[src/rtl/encoder_pkg.sv]
// Shared types and widths for the 4-to-2 streaming encoder.
package encoder_pkg;

    localparam int DATA_W = 4;
    localparam int IDX_W  = 2;
    localparam int CNT_W  = 3;

    typedef enum logic [0:0] {
        IDLE = 1'b0,
        EMIT = 1'b1
    } state_e;

    function automatic logic [CNT_W-1:0] popcount(input logic [DATA_W-1:0] v);
        logic [CNT_W-1:0] c;
        c = '0;
        for (int k = 0; k < DATA_W; k++) begin
            c = c + CNT_W'(v[k]);
        end
        return c;
    endfunction

endpackage

[src/rtl/bit_pick.sv]
// Combinational finder for the lowest (or highest) set bit of a 4-bit mask.
module bit_pick
    import encoder_pkg::*;
#(
    parameter bit LOW_FIRST = 1'b1
) (
    input  logic [DATA_W-1:0] mask,
    output logic [IDX_W-1:0]  idx,
    output logic              one_hot,
    output logic              zero
);

    always_comb begin
        idx = '0;
        // Scan towards the preferred end so the last hit wins.
        if (LOW_FIRST) begin
            for (int k = DATA_W - 1; k >= 0; k--) begin
                if (mask[k]) idx = IDX_W'(k);
            end
        end else begin
            for (int k = 0; k < DATA_W; k++) begin
                if (mask[k]) idx = IDX_W'(k);
            end
        end
        one_hot = (popcount(mask) == CNT_W'(1));
        zero    = (mask == '0);
    end

endmodule

[src/rtl/encoder4x2_stream.sv]
// Accepts a 4-bit request vector and streams the index of each set bit, one beat per handshake.
//   state | meaning
//   IDLE  | ready for a new vector, no beat on the output
//   EMIT  | streaming indices of the pending mask
module encoder4x2_stream
    import encoder_pkg::*;
#(
    parameter bit LOW_FIRST = 1'b1
) (
    input  logic              clk,
    input  logic              rst,
    input  logic [DATA_W-1:0] d,
    input  logic              d_valid,
    output logic              d_ready,
    output logic [IDX_W-1:0]  i,
    output logic              i_valid,
    input  logic              i_ready,
    output logic              i_last,
    output logic              i_none,
    output logic [CNT_W-1:0]  i_count
);

    state_e             state_q, state_d;
    logic [DATA_W-1:0]  pending_q, pending_d;
    logic [CNT_W-1:0]   count_q, count_d;
    logic [IDX_W-1:0]   pick_idx;
    logic               pick_one;
    logic               pick_zero;

    bit_pick #(.LOW_FIRST(LOW_FIRST)) u_pick (
        .mask    (pending_q),
        .idx     (pick_idx),
        .one_hot (pick_one),
        .zero    (pick_zero)
    );

    always_comb begin
        state_d   = state_q;
        pending_d = pending_q;
        count_d   = count_q;
        d_ready   = 1'b0;
        i_valid   = 1'b0;
        i         = '0;
        i_last    = 1'b0;
        i_none    = 1'b0;
        i_count   = '0;
        case (state_q)
            IDLE: begin
                d_ready = !rst;
                if (d_valid) begin
                    pending_d = d;
                    count_d   = popcount(d);
                    state_d   = EMIT;
                end
            end
            EMIT: begin
                // An all-zero pending mask in EMIT only arises from an accepted zero vector.
                if (!rst) begin
                    i_valid = 1'b1;
                    i       = pick_idx;
                    i_none  = pick_zero;
                    i_last  = pick_one || pick_zero;
                    i_count = count_q;
                    if (i_ready) begin
                        pending_d = pending_q & ~(DATA_W'(1) << pick_idx);
                        if (i_last) begin
                            state_d = IDLE;
                            count_d = '0;
                        end
                    end
                end
            end
            default: state_d = IDLE;
        endcase
    end

    always_ff @(posedge clk) begin
        if (rst) begin
            state_q   <= IDLE;
            pending_q <= '0;
            count_q   <= '0;
        end else begin
            state_q   <= state_d;
            pending_q <= pending_d;
            count_q   <= count_d;
        end
    end

endmodule

[config.mk]
export PLATFORM = ihp-sg13g2
export DESIGN_NAME = encoder4x2_stream
export DESIGN_NICKNAME = d
export VERILOG_FILES = /design/src/rtl/encoder_pkg.sv /design/src/rtl/bit_pick.sv /design/src/rtl/encoder4x2_stream.sv
export SDC_FILE = /design/constraint.sdc
export NUM_CORES = 1
export LEC_CHECK = 0
export BUFFER_PORTS_ARGS = -buffer_cell sg13g2_buf_4
export CAP_MARGIN = 20
export CELL_PAD_IN_SITES_DETAIL_PLACEMENT = 0
export CELL_PAD_IN_SITES_GLOBAL_PLACEMENT = 1
export CORE_AREA = 18 18 81 84
export DETAILED_ROUTE_END_ITERATION = 8
export DIE_AREA = 0 0 99 102
export GPL_TIMING_DRIVEN = 0
export PLACE_DENSITY = 0.59
export SYNTH_ARGS = -nofsm -noshare
export SYNTH_HDL_FRONTEND = slang
export SYNTH_HIERARCHICAL = 1
export SYNTH_SLANG_ARGS = --single-unit
[constraint.sdc]
create_clock -name clk -period 1 [get_ports clk]
set_input_delay 0.2 -clock clk [delete_from_list [all_inputs] [get_ports clk]]
set_output_delay 0.2 -clock clk [all_outputs]
set_load 0.05 [all_outputs]
==> results.tsv, run 1 <==
metric	value	unit
Max VDD drop	2410	uV
root buf cell	buf_2	
crit path DAT	0.88	ns
share of layout cells above drive strength 1	34.2	%
Sequential Power Share	56.4	%
Finished Layout Cells	114	
CP Launch Type	register	
syn_area_per_cell	13.5	um2
Die Ht	102	um
WL final	2220	um
final hold viol count	0	
Netlist cell types	22	
worst min-delay path category	input pin to register	
TritonCTS Buffers	3	
required time worst endpoint	0.80	ns
highest clock rate	923	MHz
overall die width	99	um
Comb power frac	26.5	%
dpl ws	-0.0923	ns
post-synth top area cell	dfrbpq_1	
port bufs	16	
Max Slew Vio Count	0	
slew margin rel.	93.3	%
worst path cell trace	xor2_1 -> o21ai_1 -> o21ai_1 -> nor2_2 -> nor2b_2 -> buf_8	
top cell type's share of synthesized area	38.7	%
fin worst setup slack	-0.0839	ns
Synth Register Bits	8	
slowest library cell on the worst path	dfrbpq_2	
clock slew at reported path FFs	0.06	ns
aggregate negative setup slack	-0.326	ns
Post-layout nets	123	
Initial DRC Count	37	
Die ar.	10100	um2
gr ovfl total	0	
ANT nets after route	0	
Top FF cell, synth	dfrbpq_1	
Synth Cell Area	1010	um2
Setup CP Type	register to output pin	
synth warn	4	
vias in the first global route	641	
DR WL/cell	19.5	um
Post-DP HPWL	1700	um
initial antenna violation count	0	
overall power	0.834	mW
CTS H-tree depth	1	
max-fanout violation count	0	
# Taps	0	
placed insts	100	
failing checks	setup timing	
Worst Setup End Kind	output pin	
router iterations before antenna repair	4	
actual slew at the worst max-slew pin	0.167	ns
Largest stage delay, worst path	0.21	ns
pwr/cell area	529	nW/um2
CTS tree	done	
Syn-to-layout area delta	55.7	%
Post-synth top cells	and2_1 (9), nand3_1 (9), dfrbpq_1 (8), nor2_1 (8), o21ai_1 (8)	
Clk network pwr share	17.1	%
core area	4010	um2
via count	598	
Initial Util	25.2	%
CTS Buffer Depth	2	
pin count of the biggest net entering global routing	9	
Switch Pwr	0.193	mW
clock sinks	8	
CTS Hold Bufs	0	
unrepaired setup endpoints after global routing	yes	
Mapped Cells	75	
sequential-to-total area share from yosys stat	38.7	%
first-pass GRT wire length	3790	um
ratio of final minimum period to clock period	108	%
maxcap violations	0	
P_int	0.641	mW
Worst Reg-to-Reg Cells	8	
DRC Markers	0	
Synth area leaders	dfrbpq_1 (39%), and2_1 (8.1%), nand3_1 (8.1%), o21ai_1 (7.2%), a21oi_1 (6.3%)	
number of diodes	0	
GP Congestion	0.486	
Sw Ratio	23.1	%
WHS Path Cells	3	
Total Routing Usage GR	3.43	%
post-layout util	39.3	%
Worst path most repeated cell	o21ai_1	
static leakage	161	nW
run status	finished, violations left	
crit-path max FO	5	
# IOs	17	
num rows	17	
fin crit period	1.08	ns
Clock Latency Late Sink	0.16	ns
DR vias/cell	5.25	
final setup fails	11	
Layout Skew	0.00759	ns
==> layout make-up <==
cell class,instances,area [um2]
clock buffer,4,34.5
tie,8,58.1
timing repair buffer,28,437
multi-input combinational,62,621
fill,274,2430
inverter,3,18.1
sequential,8,401
buffer,1,7.26
==> state kept, by name, summed over array words and instances (netlist names) <==
name and cells:
state_q 1, pending_q 4, count_q 3
==> final timing paths <==
check,slack (ns),to,startpoint
max,-0.08,i_last,pending_q[1]$_SDFFE_PP0P_
min,0.23,pending_q[3]$_SDFFE_PP0P_,d[3]
max reg2reg,-0.03,count_q[1]$_SDFFE_PP0P_,pending_q[1]$_SDFFE_PP0P_
min reg2reg,0.31,count_q[0]$_SDFFE_PP0P_,count_q[0]$_SDFFE_PP0P_
==> layout by cell type (no fill, tap or decap), types with 4 or more instances in the layout <==
master | Yosys | final
nor2_1 | 8 | 5
nor2b_2 | 1 | 4
buf_2 | 0 | 5
nand3_1 | 9 | 9
buf_4 | 0 | 7
buf_1 | 1 | 10
a21oi_1 | 7 | 7
buf_8 | 0 | 11
dfrbpq_2 | 0 | 5
o21ai_1 | 8 | 8
nand2_1 | 4 | 4
and2_1 | 9 | 9
tiehi | 1 | 8
==> timing repair <==
item,in CTS,in global routing
setup endpoints to repair,14,17
gates resized for setup,21,7
pin swaps,14,5
endpoints found under the hold margin,0,0
setup buffers,7,3
==> kinds of logic (layout without fill, tap and decap cells) <==
| kind of cell | count (synthesis) | in the layout | synth area share (%) |
|---|---|---|---|
| other | 1 | 8 | 0.717 |
| DFF | 8 | 8 | 38.7 |
| and+or+nand+nor | 42 | 42 | 37.6 |
| AOI/OAI and AO/OA | 16 | 16 | 14.9 |
| xor gates and xnor gates | 4 | 4 | 5.73 |
| buffers and inverters | 4 | 36 | 2.33 |
==> routing by layer <==
layer,vias up,global-route usage [%],wire length [um]
Metal1,333,-,-
Metal3,6,5.35,1040
Metal4,0,0.141,29
Metal5,-,0,0
Metal2,259,8.56,1150
==> through the flow <==
step	hold WS, ns	cell area, um2
global placement	0.294	1300
finish	0.228	1580
CTS	0.221	1520
global route	0.216	1580
floorplan	0.277	1070
detailed placement	0.290	1320
==> power groups by stage <==
stage	Combinational [mW]	Clock (mW)	Sequential [mW]
4_1_cts	0.204	0.148	0.469
2_1_floorplan	0.105	0	0.473
3_5_place_dp	0.166	0	0.474
5_1_grt	0.244	0.168	0.471
6_report	0.221	0.142	0.471
3_3_place_gp	0.160	0	0.478
==> worst max-delay path: cells and delay by family, from the launching register on <==
| family | cells | cell delay (ns) |
|---|---|---|
| xor+xnor | 1 | 0.11 |
| simple gates | 2 | 0.12 |
| buf+inv | 1 | 0.10 |
| compound gates | 2 | 0.19 |
| flops | 1 | 0.21 |
(Power assumes the default switching activity.)
==> inputs of run 2 (changes only) <==
--- a/config.mk
+++ b/config.mk
@@ -14,6 +14,8 @@
 export DIE_AREA = 0 0 99 102
 export GPL_TIMING_DRIVEN = 0
 export PLACE_DENSITY = 0.59
+export RECOVER_POWER = 50
+export SLEW_MARGIN = 5
 export SYNTH_ARGS = -nofsm -noshare
 export SYNTH_HDL_FRONTEND = slang
 export SYNTH_HIERARCHICAL = 1
==> run 2 against run 1 <==
Critical path depth unchanged; highest routed layer unchanged; the run still ends with setup timing unresolved; sequential share of layout area increased by 0.15 points; critical path type unchanged; clock power is essentially flat; core utilization shrank 0.23 points; via count grew 0.50%.
==> results.tsv, run 2 (same netlist as run 1, synthesis figures left out) <==
metric	value	unit	change
run status	finished, violations left		unchanged
failing checks	setup timing		unchanged
placed insts	100		unchanged
Die Ht	102	um	unchanged
WL final	2210	um	was 2220 um
CTS tree	done		unchanged
WL Metal3	1030	um	was 1040 um
Post-DP HPWL	1700	um	unchanged
# Taps	0		unchanged
DR WL/cell	19.4	um	was 19.5 um
Worst path most repeated cell	o21ai_1		unchanged
via count	601		was 598
clock slew at reported path FFs	0.06	ns	about the same
dpl ws	-0.0923	ns	unchanged
actual slew at the worst max-slew pin	0.167	ns	unchanged
Total Routing Usage GR	3.43	%	unchanged
Max Slew Vio Count	0		unchanged
GP Congestion	0.486		unchanged
static leakage	161	nW	about the same
highest clock rate	922	MHz	was 923 MHz
max-fanout violation count	0		unchanged
share of layout cells above drive strength 1	34.2	%	unchanged
Filler cells	274		unchanged
gr ovfl total	0		unchanged
port bufs	16		unchanged
biggest regs	pending_q (4), count_q (3), state_q (1)		unchanged
DR vias/cell	5.27		was 5.25
Initial DRC Count	37		unchanged
CTS H-tree depth	1		unchanged
worst min-delay path category	input pin to register		unchanged
overall die width	99	um	unchanged
DRC Markers	0		unchanged
initial antenna violation count	0		unchanged
tightest hold margin	0.228	ns	unchanged
most frequent cells in the layout	buf_1 (10), buf_8 (10), and2_1 (9), nand3_1 (9)		was buf_8 (11), buf_1 (10), and2_1 (9), nand3_1 (9)
Post-layout nets	123		unchanged
first-pass GRT wire length	3790	um	unchanged
Initial Util	25.2	%	unchanged
crit path DAT	0.88	ns	about the same
pwr/cell area	530	nW/um2	was 529 nW/um2
clock sinks	8		unchanged
Max VDD drop	2560	uV	was 2410 uV
Metal4 routed WL	33	um	was 29 um
required time worst endpoint	0.80	ns	about the same
crit-path max FO	5		unchanged
final setup fails	12		was 11
fin worst setup slack	-0.0848	ns	was -0.0839 ns
maxcap violations	0		unchanged
unrepaired setup endpoints after global routing	yes		unchanged
Finished Layout Cells	114		unchanged
worst path cell trace	xor2_1 -> o21ai_1 -> o21ai_1 -> nor2_2 -> nor2b_2 -> buf_8		unchanged
aggregate negative setup slack	-0.333	ns	was -0.326 ns
number of flip-flops in the largest register	4		unchanged
Routed Metal2 length	1150	um	about the same
router iterations before antenna repair	3		was 4
Clock Latency Late Sink	0.16	ns	about the same
Layout Skew	0.00759	ns	unchanged
number of diodes	0		unchanged
# IOs	17		unchanged
Top reg by flops	pending_q		unchanged
TritonCTS Buffers	3		unchanged
CP Launch Type	register		unchanged
Die ar.	10100	um2	unchanged
slew margin rel.	93.3	%	unchanged
final hold viol count	0		unchanged
num rows	17		unchanged
vias in the first global route	641		unchanged
ratio of final minimum period to clock period	108	%	about the same
root buf cell	buf_2		unchanged
CTS Buffer Depth	2		unchanged
core area	4010	um2	unchanged
CTS Hold Bufs	0		unchanged
Setup CP Type	register to output pin		unchanged
overall power	0.831	mW	was 0.834 mW
Syn-to-layout area delta	54.8	%	was 55.7%
Largest stage delay, worst path	0.21	ns	about the same
fin crit period	1.08	ns	about the same
pin count of the biggest net entering global routing	9		unchanged
Worst Setup End Kind	output pin		unchanged
ANT nets after route	0		unchanged
slowest library cell on the worst path	dfrbpq_2		unchanged
==> run 2: cell count changes in the layout (fill, tap and decap cells not counted) <==
cell   change
buf_4      +1
buf_8      -1
==> run 2: critical path, delay by kind of cell, from the launching register on <==
| kind | cells | cell delay, ns |
|---|---|---|
| and+or+nand+nor | 2 | 0.12 |
| xor gates and xnor gates | 1 | 0.11 |
| AOI/OAI and AO/OA | 2 | 0.19 |
| buffers and inverters | 1 | 0.10 |
| DFF | 1 | 0.21 |
==> run 2: path summary, 6_finish.rpt <==
path | endpoint | cells after the start | start | slack (ns)
hold / removal | pending_q[3]$_SDFFE_PP0P_ | 3 | d[3] | 0.23
setup / recovery | i_last | 6 | pending_q[1]$_SDFFE_PP0P_ | -0.08
hold reg to reg | count_q[0]$_SDFFE_PP0P_ | 2 | count_q[0]$_SDFFE_PP0P_ | 0.31
setup reg to reg | count_q[1]$_SDFFE_PP0P_ | 8 | pending_q[1]$_SDFFE_PP0P_ | -0.03
==> run 2: metal layers <==
| layer | vias up | part of all wire, % | track usage, % |
|---|---|---|---|
| Metal1 | 333 | - | - |
| Metal2 | 260 | 52 | 8.56 |
| Metal3 | 8 | 47 | 5.35 |
| Metal4 | 0 | 1.5 | 0.141 |
| Metal5 | - | 0 | 0 |
==> run 2: where the power goes <==
part | switching (mW) | internal [mW]
sequential | 0.0110 | 0.460
clock | 0.0717 | 0.0705
combinational | 0.109 | 0.108
total | 0.192 | 0.638
==> run 2: per-stage QoR <==
step / instance area [um2] / util (%)
floorplan: 1070 / -
global placement: 1300 / 32.4
detailed placement: 1320 / 32.8
CTS: 1520 / 37.9
global route: 1570 / 39.1
finish: 1570 / 39.1
==> run 2: layout make-up <==
type                            count  area (um2)  share of cell area [%]
Multi-Input combinational cell     62         621                    39.6
Tie cell                            8        58.1                    3.70
Sequential cell                     8         401                    25.6
Timing Repair Buffer               28         428                    27.3
Buffer                              1        7.26                   0.463
Clock buffer                        4        34.5                    2.20
Inverter                            3        18.1                    1.16
==> run 2: timing repair <==
item	in CTS	in global routing
pin swaps	14	5
endpoints found under the setup margin	14	17
gates resized for setup	21	7
setup buffers	7	3
gates cloned	0	0
